**config.mk**
```make
export PLATFORM = ihp-sg13g2
export DESIGN_NAME = perceptron_layer
export DESIGN_NICKNAME = d
export VERILOG_FILES = /design/src/rtl/machina_pkg.sv /design/src/rtl/neuron_mac.sv /design/src/rtl/perceptron_layer.sv
export SDC_FILE = /design/constraint.sdc
export NUM_CORES = 2
export LEC_CHECK = 0
export ABC_AREA = 1
export BUFFER_PORTS_ARGS = -buffer_cell sg13g2_buf_4
export CAP_MARGIN = 20
export CORE_MARGIN = 22
export CORE_UTILIZATION = 45
export DETAILED_ROUTE_END_ITERATION = 10
export PLACE_DENSITY = 0.57
export SYNTH_ARGS = -nofsm -noshare
export SYNTH_HDL_FRONTEND = slang
export SYNTH_SLANG_ARGS = --single-unit
```
**constraint.sdc**
```tcl
create_clock -name clk -period 9.5 [get_ports clk]
set_clock_uncertainty 0.1 [all_clocks]
set_input_delay 2.375 -clock clk [delete_from_list [all_inputs] [get_ports clk]]
set_output_delay 2.375 -clock clk [all_outputs]
set_load 0.02 [all_outputs]
```
**src/rtl/machina_pkg.sv**
```systemverilog
// Shared types and saturating arithmetic helpers for the perceptron layer.
package machina_pkg;

   typedef enum logic {
      ACT_STEP,
      ACT_RELU
   } act_t;

   typedef enum logic [2:0] {
      S_IDLE,
      S_FWD,
      S_ACT,
      S_RES,
      S_WAIT_ERR,
      S_BWD,
      S_FBK
   } state_t;

   localparam int WGT_FRAC = 8;
   localparam int UNIT     = 255;

   function automatic logic signed [63:0] clamp_s(input logic signed [63:0] v,
                                                  input logic signed [63:0] lo,
                                                  input logic signed [63:0] hi);
      if (v < lo) return lo;
      if (v > hi) return hi;
      return v;
   endfunction

   // Clamp a wide signed value into the range of a w-bit two's complement number.
   function automatic logic signed [63:0] sat_s(input logic signed [63:0] v, input int w);
      logic signed [63:0] hi;
      hi = (64'sd1 <<< (w - 1)) - 64'sd1;
      return clamp_s(v, -hi - 64'sd1, hi);
   endfunction

endpackage

```
**src/rtl/neuron_mac.sv**
```systemverilog
// One neuron: weight/bias register file, serial MAC, activation and weight update.
module neuron_mac
   import machina_pkg::*;
#(
   parameter int   ARGN       = 2,
   parameter int   ARG_WIDTH  = 8,
   parameter int   RES_WIDTH  = 8,
   parameter int   WGT_WIDTH  = 16,
   parameter int   ERR_WIDTH  = 16,
   parameter int   RATE_SHIFT = 8,
   parameter int   IDX_W      = 2,
   parameter act_t ACT_SEL    = ACT_STEP
) (
   input  logic                        clk,
   input  logic                        rst,
   input  logic                        clr_i,
   input  logic                        mac_i,
   input  logic                        upd_i,
   input  logic [IDX_W-1:0]            idx_i,
   input  logic [ARG_WIDTH-1:0]        x_i,
   input  logic signed [ERR_WIDTH-1:0] err_i,
   output logic signed [WGT_WIDTH-1:0] wgt_o,
   output logic [RES_WIDTH-1:0]        res_o
);
   localparam int ACC_W  = ARG_WIDTH + WGT_WIDTH + $clog2(ARGN + 1);
   localparam int PROD_W = ARG_WIDTH + WGT_WIDTH + 1;

   logic signed [WGT_WIDTH-1:0] wgt_q [ARGN+1];
   logic signed [WGT_WIDTH-1:0] wgt_d;
   logic signed [ACC_W-1:0]     acc_q, acc_d;
   logic signed [ARG_WIDTH:0]   x_s;
   logic signed [PROD_W-1:0]    prod;
   logic signed [63:0]          upd_sum;

   assign x_s   = $signed({1'b0, x_i});
   assign wgt_o = wgt_q[idx_i];
   assign prod  = wgt_o * x_s;

   always_comb begin
      // NOTE: default first so every path assigns acc_d; a missing branch would infer a latch.
      acc_d = acc_q;
      if (clr_i)      acc_d = '0;
      else if (mac_i) acc_d = acc_q + ACC_W'(prod);
   end

   assign upd_sum = 64'(wgt_o) + ((64'(err_i) * 64'(x_s)) >>> RATE_SHIFT);
   assign wgt_d   = WGT_WIDTH'(sat_s(upd_sum, WGT_WIDTH));

   always_comb begin
      res_o = '0;
      if (ACT_SEL == ACT_RELU)
         res_o = RES_WIDTH'(clamp_s(64'(acc_q) >>> WGT_FRAC, 64'sd0, 64'(UNIT)));
      else if (!acc_q[ACC_W-1] && (acc_q != '0))
         res_o = RES_WIDTH'(UNIT);
   end

   always_ff @(posedge clk or posedge rst) begin
      if (rst) begin
         // NOTE: the weight file is reset explicitly so a reset always yields an untrained neuron; it stays in flops, not RAM.
         for (int i = 0; i <= ARGN; i++) wgt_q[i] <= '0;
         acc_q <= '0;
      end else begin
         // NOTE: non-blocking assignments keep every reader this cycle on the pre-edge weight.
         acc_q <= acc_d;
         if (upd_i) wgt_q[idx_i] <= wgt_d;
      end
   end

endmodule

```
**src/rtl/perceptron_layer.sv**
```systemverilog
// Layer of RESN perceptrons sharing one argument vector; owns the FSM, handshakes,
// element index and the cross-neuron feedback sum.
module perceptron_layer
   import machina_pkg::*;
#(
   parameter int ARGN       = 2,
   parameter int RESN       = 1,
   parameter int ARG_WIDTH  = 8,
   parameter int RES_WIDTH  = 8,
   parameter int WGT_WIDTH  = 16,
   parameter int ERR_WIDTH  = 16,
   parameter int FBK_WIDTH  = 16,
   parameter int RATE_SHIFT = 8,
   parameter     ACT        = "STEP"
) (
   input  logic                      clk,
   input  logic                      rst,
   input  logic                      en,
   input  logic                      arg_valid,
   output logic                      arg_ready,
   input  logic [ARGN*ARG_WIDTH-1:0] arg_data,
   output logic                      res_valid,
   input  logic                      res_ready,
   output logic [RESN*RES_WIDTH-1:0] res_data,
   input  logic                      err_valid,
   output logic                      err_ready,
   input  logic [RESN*ERR_WIDTH-1:0] err_data,
   output logic                      fbk_valid,
   input  logic                      fbk_ready,
   output logic [ARGN*FBK_WIDTH-1:0] fbk_data
);
   localparam int               IDX_W    = $clog2(ARGN + 1);
   localparam logic [IDX_W-1:0] IDX_LAST = IDX_W'(ARGN);
   localparam act_t             ACT_SEL  = (ACT == "RELU") ? ACT_RELU : ACT_STEP;

   state_t                      state_q, state_d;
   logic [IDX_W-1:0]            idx_q, idx_d;
   logic [ARGN*ARG_WIDTH-1:0]   arg_q;
   logic [RESN*ERR_WIDTH-1:0]   err_q;
   logic [RESN*RES_WIDTH-1:0]   res_q;
   logic [ARGN*FBK_WIDTH-1:0]   fbk_q;
   logic                        clr, mac, upd, arg_ld, err_ld, res_ld, fbk_ld;
   logic                        last;
   logic [ARG_WIDTH-1:0]        x_sel;
   logic signed [WGT_WIDTH-1:0] wgt_rd [RESN];
   logic [RES_WIDTH-1:0]        res_w  [RESN];
   logic signed [63:0]          fbk_sum;
   logic [FBK_WIDTH-1:0]        fbk_new;

   // The element after the last argument is the bias, driven with x = 1.0.
   assign last  = (idx_q == IDX_LAST);
   assign x_sel = last ? {ARG_WIDTH{1'b1}} : arg_q[idx_q*ARG_WIDTH +: ARG_WIDTH];

   for (genvar g = 0; g < RESN; g++) begin : g_neuron
      neuron_mac #(
         .ARGN      (ARGN),
         .ARG_WIDTH (ARG_WIDTH),
         .RES_WIDTH (RES_WIDTH),
         .WGT_WIDTH (WGT_WIDTH),
         .ERR_WIDTH (ERR_WIDTH),
         .RATE_SHIFT(RATE_SHIFT),
         .IDX_W     (IDX_W),
         .ACT_SEL   (ACT_SEL)
      ) u_mac (
         .clk  (clk),
         .rst  (rst),
         .clr_i(clr),
         .mac_i(mac),
         .upd_i(upd),
         .idx_i(idx_q),
         .x_i  (x_sel),
         .err_i($signed(err_q[g*ERR_WIDTH +: ERR_WIDTH])),
         .wgt_o(wgt_rd[g]),
         .res_o(res_w[g])
      );
   end

   always_comb begin
      fbk_sum = '0;
      for (int j = 0; j < RESN; j++)
         fbk_sum = fbk_sum + 64'($signed(err_q[j*ERR_WIDTH +: ERR_WIDTH])) * 64'(wgt_rd[j]);
      fbk_new = FBK_WIDTH'(sat_s(fbk_sum >>> WGT_FRAC, FBK_WIDTH));
   end

   always_comb begin
      state_d   = state_q;
      idx_d     = idx_q;
      arg_ready = 1'b0;
      res_valid = 1'b0;
      err_ready = 1'b0;
      fbk_valid = 1'b0;
      clr       = 1'b0;
      mac       = 1'b0;
      upd       = 1'b0;
      arg_ld    = 1'b0;
      err_ld    = 1'b0;
      res_ld    = 1'b0;
      fbk_ld    = 1'b0;
      unique case (state_q)
         S_IDLE: begin
            arg_ready = 1'b1;
            if (arg_valid) begin
               arg_ld  = 1'b1;
               clr     = 1'b1;
               idx_d   = '0;
               state_d = S_FWD;
            end
         end
         S_FWD: begin
            mac = 1'b1;
            if (last) begin
               idx_d   = '0;
               state_d = S_ACT;
            end else begin
               idx_d = idx_q + IDX_W'(1);
            end
         end
         S_ACT: begin
            res_ld  = 1'b1;
            state_d = S_RES;
         end
         S_RES: begin
            res_valid = 1'b1;
            if (res_ready) state_d = en ? S_WAIT_ERR : S_IDLE;
         end
         S_WAIT_ERR: begin
            err_ready = 1'b1;
            if (err_valid) begin
               err_ld  = 1'b1;
               idx_d   = '0;
               state_d = S_BWD;
            end
         end
         S_BWD: begin
            upd    = 1'b1;
            fbk_ld = !last;
            if (last) begin
               idx_d   = '0;
               state_d = S_FBK;
            end else begin
               idx_d = idx_q + IDX_W'(1);
            end
         end
         S_FBK: begin
            fbk_valid = 1'b1;
            if (fbk_ready) state_d = S_IDLE;
         end
         default: state_d = S_IDLE;
      endcase
   end

   always_ff @(posedge clk or posedge rst) begin
      if (rst) begin
         state_q <= S_IDLE;
         idx_q   <= '0;
         arg_q   <= '0;
         err_q   <= '0;
         res_q   <= '0;
         fbk_q   <= '0;
      end else begin
         state_q <= state_d;
         idx_q   <= idx_d;
         if (arg_ld) arg_q <= arg_data;
         if (err_ld) err_q <= err_data;
         if (res_ld)
            for (int j = 0; j < RESN; j++) res_q[j*RES_WIDTH +: RES_WIDTH] <= res_w[j];
         if (fbk_ld) fbk_q[idx_q*FBK_WIDTH +: FBK_WIDTH] <= fbk_new;
      end
   end

   assign res_data = res_q;
   assign fbk_data = fbk_q;

endmodule

```
**ihp-sg13g2_excerpts/config.mk**
```make
# Some lines of ihp-sg13g2/config.mk
# A value set with ?= is a default, which the design's own settings replace.
export DONT_USE_CELLS += \
sg13g2_lgcp_1 \
sg13g2_sighold \
sg13g2_slgcp_1 \
sg13g2_dfrbp_2
export IO_PLACER_V ?= Metal2
export IO_PLACER_H ?= Metal3
export CORE_MARGIN ?= 17.5
export PLACE_DENSITY ?= 0.65
export MIN_ROUTING_LAYER    ?= Metal2
export MAX_ROUTING_LAYER    ?= Metal5
```
**ihp-sg13g2_excerpts/tech.lef**
```lef
# Some lines of ihp-sg13g2/lef/sg13g2_tech.lef
LAYER Metal2
  TYPE ROUTING ;
  DIRECTION VERTICAL ;
  PITCH 0.48 ;
  WIDTH 0.20 ;
END Metal2
LAYER Metal3
  TYPE ROUTING ;
  DIRECTION HORIZONTAL ;
  PITCH 0.42 ;
  WIDTH 0.20 ;
END Metal3
LAYER Metal4
  TYPE ROUTING ;
  DIRECTION VERTICAL ;
  PITCH 0.48 ;
  WIDTH 0.20 ;
END Metal4
LAYER Metal5
  TYPE ROUTING ;
  DIRECTION HORIZONTAL ;
  PITCH 0.42 ;
  WIDTH 0.20 ;
END Metal5
# Some lines of ihp-sg13g2/lef/sg13g2_stdcell.lef
SITE CoreSite
  CLASS CORE ;
  SIZE 0.48 BY 3.78 ;
END CoreSite
```
**ihp-sg13g2_excerpts/setRC.tcl**
```tcl
# Some lines of ihp-sg13g2/setRC.tcl
# Resistance in kohm and capacitance in pF, per um of wire. Final timing uses extracted values instead.
set_layer_rc -layer Metal2 -resistance 2.53519E-03 -capacitance 1.69121E-04
set_layer_rc -layer Metal3 -resistance 1.54329E-03 -capacitance 1.82832E-04
set_layer_rc -layer Metal4 -resistance 6.31424E-04 -capacitance 1.66454E-04
set_layer_rc -layer Metal5 -resistance 6.84051E-04 -capacitance 8.57431E-05
set_wire_rc -signal -resistance 2.07259E-03 -capacitance 1.73072E-04
set_wire_rc -clock -resistance 2.48603E-03 -capacitance 1.44812E-04
```
**ihp-sg13g2_excerpts/cells.lib**
```liberty
/* Excerpt of the cell library that the flow read, with its values unchanged. Cells: for some kinds
   of gate, the type with the most instances after synthesis. Some cells of the worst setup path
   after layout are included. Some of that path's arcs have their delay table, with only the index
   points near the path's slews and loads. Where several tables fit an arc's edges, the slowest sets
   its delay; tables that set no delay on this path are left out. Other cells, attributes and tables
   are omitted. */
/* ihp-sg13g2/lib/sg13g2_stdcell_typ_1p20V_25C.lib */
library (sg13g2_stdcell_typ_1p20V_25C) {
  delay_model : table_lookup;
  capacitive_load_unit (1,pf);
  leakage_power_unit : "1pW";
  time_unit : "1ns";
  voltage_unit : "1V";
  input_threshold_pct_fall : 50;
  input_threshold_pct_rise : 50;
  nom_temperature : 25;
  nom_voltage : 1.2;
  output_threshold_pct_fall : 50;
  output_threshold_pct_rise : 50;
  slew_lower_threshold_pct_fall : 20;
  slew_lower_threshold_pct_rise : 20;
  slew_upper_threshold_pct_fall : 80;
  slew_upper_threshold_pct_rise : 80;
  operating_conditions (sg13g2_stdcell_typ_1p20V_25C) {
    process : 1;
    temperature : 25;
    voltage : 1.2;
  }
  lu_table_template (TIMING_DELAY_7x7ds1) {
    variable_1 : input_net_transition;
    variable_2 : total_output_net_capacitance;
  }
  cell (sg13g2_dfrbpq_1) {
    area : 48.9888;
    pin (Q) {
      direction : "output";
      function : "IQ";
      max_capacitance : 0.3;
      timing () {
        related_pin : "CLK";
        timing_sense : non_unate;
        timing_type : rising_edge;
        cell_rise (TIMING_DELAY_7x7ds1) {
          index_1 ("0.0186, 0.0966");
          index_2 ("0.0234, 0.039");
          values ( \
            "0.221556, 0.264872", \
            "0.259702, 0.303134" \
          );
        }
      }
    }
    pin (CLK) {
      direction : "input";
      capacitance : 0.00276968;
    }
    pin (D) {
      direction : "input";
      capacitance : 0.00141962;
    }
    pin (RESET_B) {
      direction : "input";
      capacitance : 0.00508666;
    }
    ff (IQ,IQN) {
      clear : "RESET_B'";
      clocked_on : "CLK";
      next_state : "D";
    }
  }
  cell (sg13g2_nand2_1) {
    area : 7.2576;
    cell_leakage_power : 81.2456;
    pin (Y) {
      direction : "output";
      function : "!(A*B)";
      max_capacitance : 0.3;
    }
    pin (A) {
      direction : "input";
      capacitance : 0.00288593;
    }
    pin (B) {
      direction : "input";
      capacitance : 0.00297812;
    }
  }
  cell (sg13g2_nand2_2) {
    area : 10.8864;
    pin (Y) {
      direction : "output";
      function : "!(A*B)";
      max_capacitance : 0.6;
      timing () {
        related_pin : "A";
        timing_sense : negative_unate;
        timing_type : combinational;
        cell_rise (TIMING_DELAY_7x7ds1) {
          index_1 ("0.0186, 0.0966");
          index_2 ("0.001, 0.0468, 0.078");
          values ( \
            "0.0204448, 0.0866931, 0.130066", \
            "0.0389719, 0.129352, 0.17423" \
          );
        }
      }
    }
    pin (A) {
      direction : "input";
      capacitance : 0.00559162;
    }
    pin (B) {
      direction : "input";
      capacitance : 0.00571313;
    }
  }
  cell (sg13g2_nor2_1) {
    area : 7.2576;
    cell_leakage_power : 82.9235;
    pin (Y) {
      direction : "output";
      function : "!(A+B)";
      max_capacitance : 0.3;
    }
    pin (A) {
      direction : "input";
      capacitance : 0.00304068;
    }
    pin (B) {
      direction : "input";
      capacitance : 0.00291906;
    }
  }
  cell (sg13g2_nor3_1) {
    area : 9.072;
    pin (Y) {
      direction : "output";
      function : "!(A+B+C)";
      max_capacitance : 0.3;
      timing () {
        related_pin : "C";
        timing_sense : negative_unate;
        timing_type : combinational;
        cell_rise (TIMING_DELAY_7x7ds1) {
          index_1 ("0.0186, 0.0966");
          index_2 ("0.001, 0.0234");
          values ( \
            "0.05497, 0.255903", \
            "0.079928, 0.28532" \
          );
        }
      }
    }
    pin (A) {
      direction : "input";
      capacitance : 0.00301098;
    }
    pin (B) {
      direction : "input";
      capacitance : 0.00302226;
    }
    pin (C) {
      direction : "input";
      capacitance : 0.00289876;
    }
  }
  cell (sg13g2_o21ai_1) {
    area : 9.072;
    pin (Y) {
      direction : "output";
      function : "!((A1+A2)*B1)";
      max_capacitance : 0.3;
      timing () {
        related_pin : "B1";
        timing_sense : negative_unate;
        timing_type : combinational;
        when : "(!A1 * A2)";
        cell_fall (TIMING_DELAY_7x7ds1) {
          index_1 ("0.0186, 0.0966");
          index_2 ("0.001, 0.0234");
          values ( \
            "0.0305325, 0.125421", \
            "0.0513187, 0.164905" \
          );
        }
      }
    }
    pin (A1) {
      direction : "input";
      capacitance : 0.00337155;
    }
    pin (A2) {
      direction : "input";
      capacitance : 0.0033406;
    }
    pin (B1) {
      direction : "input";
      capacitance : 0.00320963;
    }
  }
  cell (sg13g2_xnor2_1) {
    area : 14.5152;
    pin (Y) {
      direction : "output";
      function : "!(A^B)";
      max_capacitance : 0.3;
      timing () {
        related_pin : "B";
        timing_sense : non_unate;
        timing_type : combinational;
        cell_rise (TIMING_DELAY_7x7ds1) {
          index_1 ("0.0186, 0.0966");
          index_2 ("0.001, 0.0234");
          values ( \
            "0.04714, 0.18021", \
            "0.0754391, 0.216223" \
          );
        }
      }
    }
    pin (A) {
      direction : "input";
      capacitance : 0.00562179;
    }
    pin (B) {
      direction : "input";
      capacitance : 0.00508831;
    }
  }
  cell (sg13g2_xor2_1) {
    area : 14.5152;
    cell_leakage_power : 184.817;
    pin (X) {
      direction : "output";
      function : "(A^B)";
      max_capacitance : 0.3;
    }
    pin (A) {
      direction : "input";
      capacitance : 0.00574527;
    }
    pin (B) {
      direction : "input";
      capacitance : 0.00513561;
    }
  }
}
```
Use of the excerpt's cells after synthesis --
Cells by type:
- nand2_1 | count 882, area 6401.2 µm²
- nor2_1 | count 563, area 4086.0 µm²
- xor2_1 | count 520, area 7547.9 µm²
- xnor2_1 | count 446, area 6473.8 µm²
- nand2_2 | count 148, area 1611.2 µm²
- dfrbpq_1 | count 144, area 7054.4 µm²
- o21ai_1 | count 110, area 997.9 µm²
- nor3_1 | count 22, area 199.6 µm²
- types not in the excerpt (31) | count 1724, area 18555.4 µm²
- total | count 4559, area 52927.4 µm²

Slew, load and delay along the final worst setup path --
Extracted parasitics: loads include the wires, and delays are computed at the effective capacitance, not at the whole load.
Start of the path: path kind flip-flop to flip-flop, launch clock arrival 0.3076 ns
Arcs:
- dfrbpq_1 | timing arc CLK to Q, edge in and out rise to rise, wire delay to the input 0.0000 ns, input slew 0.0193 ns, fanout 5, load capacitance 0.0300 pF, arc delay 0.2399 ns, arrival at the output 0.5475 ns
- buf_1 | timing arc A to X, edge in and out rise to rise, wire delay to the input 0.0002 ns, input slew 0.1272 ns, fanout 7, load capacitance 0.0928 pF, arc delay 0.3480 ns, arrival at the output 0.8956 ns
- inv_16 | timing arc A to Y, edge in and out rise to fall, wire delay to the input 0.0053 ns, input slew 0.3809 ns, fanout 8, load capacitance 0.0550 pF, arc delay 0.0782 ns, arrival at the output 0.9792 ns
- nor2_2 | timing arc B to Y, edge in and out fall to rise, wire delay to the input 0.0023 ns, input slew 0.0627 ns, fanout 4, load capacitance 0.0206 pF, arc delay 0.1090 ns, arrival at the output 1.0904 ns
- buf_1 | timing arc A to X, edge in and out rise to rise, wire delay to the input 0.0003 ns, input slew 0.1166 ns, fanout 8, load capacitance 0.0612 pF, arc delay 0.2592 ns, arrival at the output 1.3498 ns
- nand2_1 | timing arc A to Y, edge in and out rise to fall, wire delay to the input 0.0019 ns, input slew 0.2536 ns, fanout 1, load capacitance 0.0035 pF, arc delay 0.0920 ns, arrival at the output 1.4437 ns
- nand3_1 | timing arc A to Y, edge in and out fall to rise, wire delay to the input 0.0000 ns, input slew 0.0691 ns, fanout 7, load capacitance 0.0673 pF, arc delay 0.2374 ns, arrival at the output 1.6811 ns
- buf_1 | timing arc A to X, edge in and out rise to rise, wire delay to the input 0.0029 ns, input slew 0.2853 ns, fanout 8, load capacitance 0.0788 pF, arc delay 0.3470 ns, arrival at the output 2.0310 ns
- buf_1 | timing arc A to X, edge in and out rise to rise, wire delay to the input 0.0018 ns, input slew 0.3243 ns, fanout 8, load capacitance 0.0516 pF, arc delay 0.2796 ns, arrival at the output 2.3124 ns
- nand2_1 | timing arc A to Y, edge in and out rise to fall, wire delay to the input 0.0005 ns, input slew 0.2156 ns, fanout 3, load capacitance 0.0165 pF, arc delay 0.1714 ns, arrival at the output 2.4842 ns
- nand2_1 | timing arc B to Y, edge in and out fall to rise, wire delay to the input 0.0001 ns, input slew 0.1400 ns, fanout 2, load capacitance 0.0083 pF, arc delay 0.0902 ns, arrival at the output 2.5745 ns
- o21ai_1 | timing arc B1 to Y, edge in and out rise to fall, wire delay to the input 0.0000 ns, input slew 0.0664 ns, fanout 1, load capacitance 0.0055 pF, arc delay 0.0648 ns, arrival at the output 2.6394 ns
- [... 17 more ...]
- nand2_1 | timing arc A to Y, edge in and out rise to fall, wire delay to the input 0.0001 ns, input slew 0.0419 ns, fanout 1, load capacitance 0.0064 pF, arc delay 0.0608 ns, arrival at the output 4.9738 ns
- nand2_2 | timing arc A to Y, edge in and out fall to rise, wire delay to the input 0.0001 ns, input slew 0.0506 ns, fanout 2, load capacitance 0.0098 pF, arc delay 0.0426 ns, arrival at the output 5.0164 ns
- nand3_1 | timing arc A to Y, edge in and out rise to fall, wire delay to the input 0.0001 ns, input slew 0.0404 ns, fanout 1, load capacitance 0.0066 pF, arc delay 0.0859 ns, arrival at the output 5.1024 ns
- nand2_2 | timing arc A to Y, edge in and out fall to rise, wire delay to the input 0.0001 ns, input slew 0.0787 ns, fanout 2, load capacitance 0.0119 pF, arc delay 0.0549 ns, arrival at the output 5.1574 ns
- xnor2_1 | timing arc B to Y, edge in and out rise to rise, wire delay to the input 0.0000 ns, input slew 0.0446 ns, fanout 2, load capacitance 0.0099 pF, arc delay 0.1103 ns, arrival at the output 5.2677 ns
- nand3_1 | timing arc A to Y, edge in and out rise to fall, wire delay to the input 0.0001 ns, input slew 0.1114 ns, fanout 1, load capacitance 0.0040 pF, arc delay 0.0929 ns, arrival at the output 5.3608 ns
- nor3_1 | timing arc C to Y, edge in and out fall to rise, wire delay to the input 0.0000 ns, input slew 0.0714 ns, fanout 1, load capacitance 0.0045 pF, arc delay 0.1034 ns, arrival at the output 5.4643 ns
- nand2_1 | timing arc A to Y, edge in and out rise to fall, wire delay to the input 0.0000 ns, input slew 0.0997 ns, fanout 1, load capacitance 0.0163 pF, arc delay 0.1310 ns, arrival at the output 5.5952 ns
- nand2b_1 | timing arc B to Y, edge in and out fall to rise, wire delay to the input 0.0005 ns, input slew 0.1131 ns, fanout 8, load capacitance 0.0570 pF, arc delay 0.2366 ns, arrival at the output 5.8323 ns
- buf_1 | timing arc A to X, edge in and out rise to rise, wire delay to the input 0.0016 ns, input slew 0.2431 ns, fanout 8, load capacitance 0.0605 pF, arc delay 0.2876 ns, arrival at the output 6.1215 ns
- nand2_2 | timing arc B to Y, edge in and out rise to fall, wire delay to the input 0.0010 ns, input slew 0.2507 ns, fanout 2, load capacitance 0.0157 pF, arc delay 0.1264 ns, arrival at the output 6.2489 ns
- a21oi_2 | timing arc A1 to Y, edge in and out fall to rise, wire delay to the input 0.0002 ns, input slew 0.0822 ns, fanout 1, load capacitance 0.0042 pF, arc delay 0.0726 ns, arrival at the output 6.3217 ns
At the end point: data arrival time 6.3218 ns, data required time 9.5714 ns, setup slack 3.2497 ns

==> run metrics <==
CTS resizes 0; DP HPWL 101.3 mm; Yosys top cell area share 14.26%; GRT Overall Usage 10.38%; H-tree lvl count 5; Final #Nets 4689; Crit Path Category reg -> reg; slowest stage delay, CP 350 ps; starting density of the core 45.40%; Top FF cell, synth dfrbpq_1; drt first-iter violations 1093; Routed WL 120.1 mm; Antenna diodes 0; Antenna Nets Post-Route 0; Final Hold Viols 0; final setup fails 0; Max-slew headroom 62.64%; grt total ovfl 0; # port buffers 82; Residual DRC 0; sequential area share after synthesis 13.33%; WP data required 9570 ps; Finished Layout Cells 4664; Worst-path clk slew 20 ps; area of the mapped netlist 0.05293 mm^2; most frequent cell on the critical path xor2_1; Clock Path Buffers 3; Setup crit end fbk_data[3]$_DFFE_PP0P_; Ports 83; Die W 387.0 um; Root Buffer buf_16; post-synth top area cell xor2_1; synthesized flop and latch total 144; Sink Count 144; Hold Path Origin g_neuron[0].u_mac.wgt_q[7]$_DFFE_PP0P_; largest net degree at the start of global routing 17; Yosys cell types 39; Max Transition Viols Final 0; max-fanout violation count 1; syn avg cell area 11.61 um^2; CTS tree built; fraction of layout cells with a size suffix above 1 8.233%; max-cap violations 0; failing checks fanout limit; maximum clock rate 160.0 MHz; minimum clock period 6250 ps; die span in y 387.0 um; Synth area leaders xor2_1 14%, dfrbpq_1 13%, xnor2_1 12%; via density per instance 5.833; slowest cell on the critical path buf_1; worst slew pin tran 936.7 ps; r2r startpoint idx_q[1]$_DFFE_PP0P_; Synth Net Count 4598; status complete, but fails checks; core box area 0.1166 mm^2; Area Overhead vs Synth 0.2228%; Crit path arrival time 6320 ps; row count 90; placed insts 4599; CTS Buf Count 49; Worst-Skew Late Latency 330 ps; reg2reg end fbk_data[3]$_DFFE_PP0P_; worst setup path start idx_q[1]$_DFFE_PP0P_; first-pass GRT wire length 180.4 mm; Hold Crit Class reg -> reg; number of cells on the worst reg-to-reg path 40; crit end category register; Well Taps 0; Vias 27.21k; Post-CTS Setup Inserts 0; RSZ-0062 raised after global routing false; Tcrit/Tclk final 65.79%; initial antenna violation count 0; vias in the first global route 26.79k; Final GP Congestion 0.4979; Cells after Synth 4559; Ys Warns 1; Hold Buf Count CTS 0; die area 0.1497 mm^2; drt pass-1 iters 6; crit path max fanout 8; wire per inst 25.74 um; Fin Setup TNS 0 ps; startpoint types register; worst reg2reg setup slack 3250 ps
## layer usage
layer   GRT usage (%)  up-vias  routed length [um]
Metal1              -    14490                   -
Metal2          23.91    12270               60160
Metal3          17.99      441               56290
Metal4         0.1920        8                3517
Metal5              0        -                  88
## stage by stage
step,hold slack [ps],instance area (um^2),setup slack [ps],util (%)
finish,187.7,53050,3250,45.50
global route,202.3,53050,2634,45.50
CTS,187.6,53050,3203,45.50
detailed placement,181.8,50740,3293,43.52
global placement,181.7,50740,3247,43.52
floorplan,167.5,52930,4361,-
## worst min path at each step
| stage | end | slack, ps | cells past startpoint |
|---|---|---|---|
| finish | g_neuron[0].u_mac.wgt_q[7]$_DFFE_PP0P_ | 190 | 2 |
| global route | g_neuron[0].u_mac.wgt_q[8]$_DFFE_PP0P_ | 200 | 2 |
| CTS | g_neuron[0].u_mac.wgt_q[7]$_DFFE_PP0P_ | 190 | 2 |
| detailed placement | g_neuron[0].u_mac.wgt_q[7]$_DFFE_PP0P_ | 180 | 2 |
| global placement | g_neuron[0].u_mac.wgt_q[35]$_DFFE_PP0P_ | 180 | 2 |
| floorplan | g_neuron[0].u_mac.acc_q[21]$_DFFE_PP0P_ | 170 | 2 |
## cell usage after synthesis, types with 86 or more instances
library cell,count
nand2_2,148
a21oi_1,282
nor2_1,563
inv_1,247
dfrbpq_1,144
nand2_1,882
o21ai_1,110
nand3_1,211
xor2_1,520
and2_1,131
xnor2_1,446
nor2b_1,140
buf_1,86
nand2b_1,142
a21o_1,162
## critical path, delay by kind of cell, from the launching register on
| kind | cells | cell delay, ps |
|---|---|---|
| and+or+nand+nor | 21 | 2160 |
| buffers and inverters | 6 | 1610 |
| xor gates and xnor gates | 11 | 1850 |
| DFF | 1 | 240 |
| AOI/OAI and AO/OA | 2 | 130 |
## cell type report
class	count	area (um^2)
fillers	7558	63550
inverters	277	1671
clock inverters	16	87.09
repair buffers	278	2613
multi-input cells	3900	39400
flip-flops and latches	144	7054
clock buffers	49	2223
## placed cells by master (no fill, tap or decap), types with 15 or more instances in the layout
| cell type | count |
|---|---|
| nand2b_1 | 142 |
| buf_16 | 49 |
| o21ai_1 | 110 |
| a21o_1 | 162 |
| nand3_1 | 211 |
| or2_1 | 16 |
| a21oi_1 | 282 |
| xor2_1 | 520 |
| inv_1 | 263 |
| inv_2 | 15 |
| nand2_1 | 882 |
| a21oi_2 | 32 |
| nor3_1 | 22 |
| nor2b_1 | 140 |
| dfrbpq_1 | 144 |
| buf_4 | 82 |
| nor2_2 | 24 |
| xnor2_1 | 446 |
| nor2_1 | 563 |
| and2_1 | 131 |
| buf_1 | 196 |
| nand2_2 | 148 |
## state kept, by name, summed over array words and instances (netlist names)
register	count
arg_q	16
err_q	16
fbk_data	32
g_neuron.u_mac.acc_q	26
g_neuron.u_mac.wgt_q	48
idx_q	2
res_data	1
state_q	3
## logic make-up (layout without fill, tap and decap cells)
logic type	count (synthesis)	in the layout	share of synthesized area, %
xor+xnor	966	966	26.49
buf+inv	515	620	12.23
flops	144	144	13.33
mux	13	13	0.4457
simple gates	2320	2320	35.69
compound gates	601	601	11.81
Power is not shown: default switching activity piles up to over one toggle a cycle in this logic, so the estimate is an artifact.
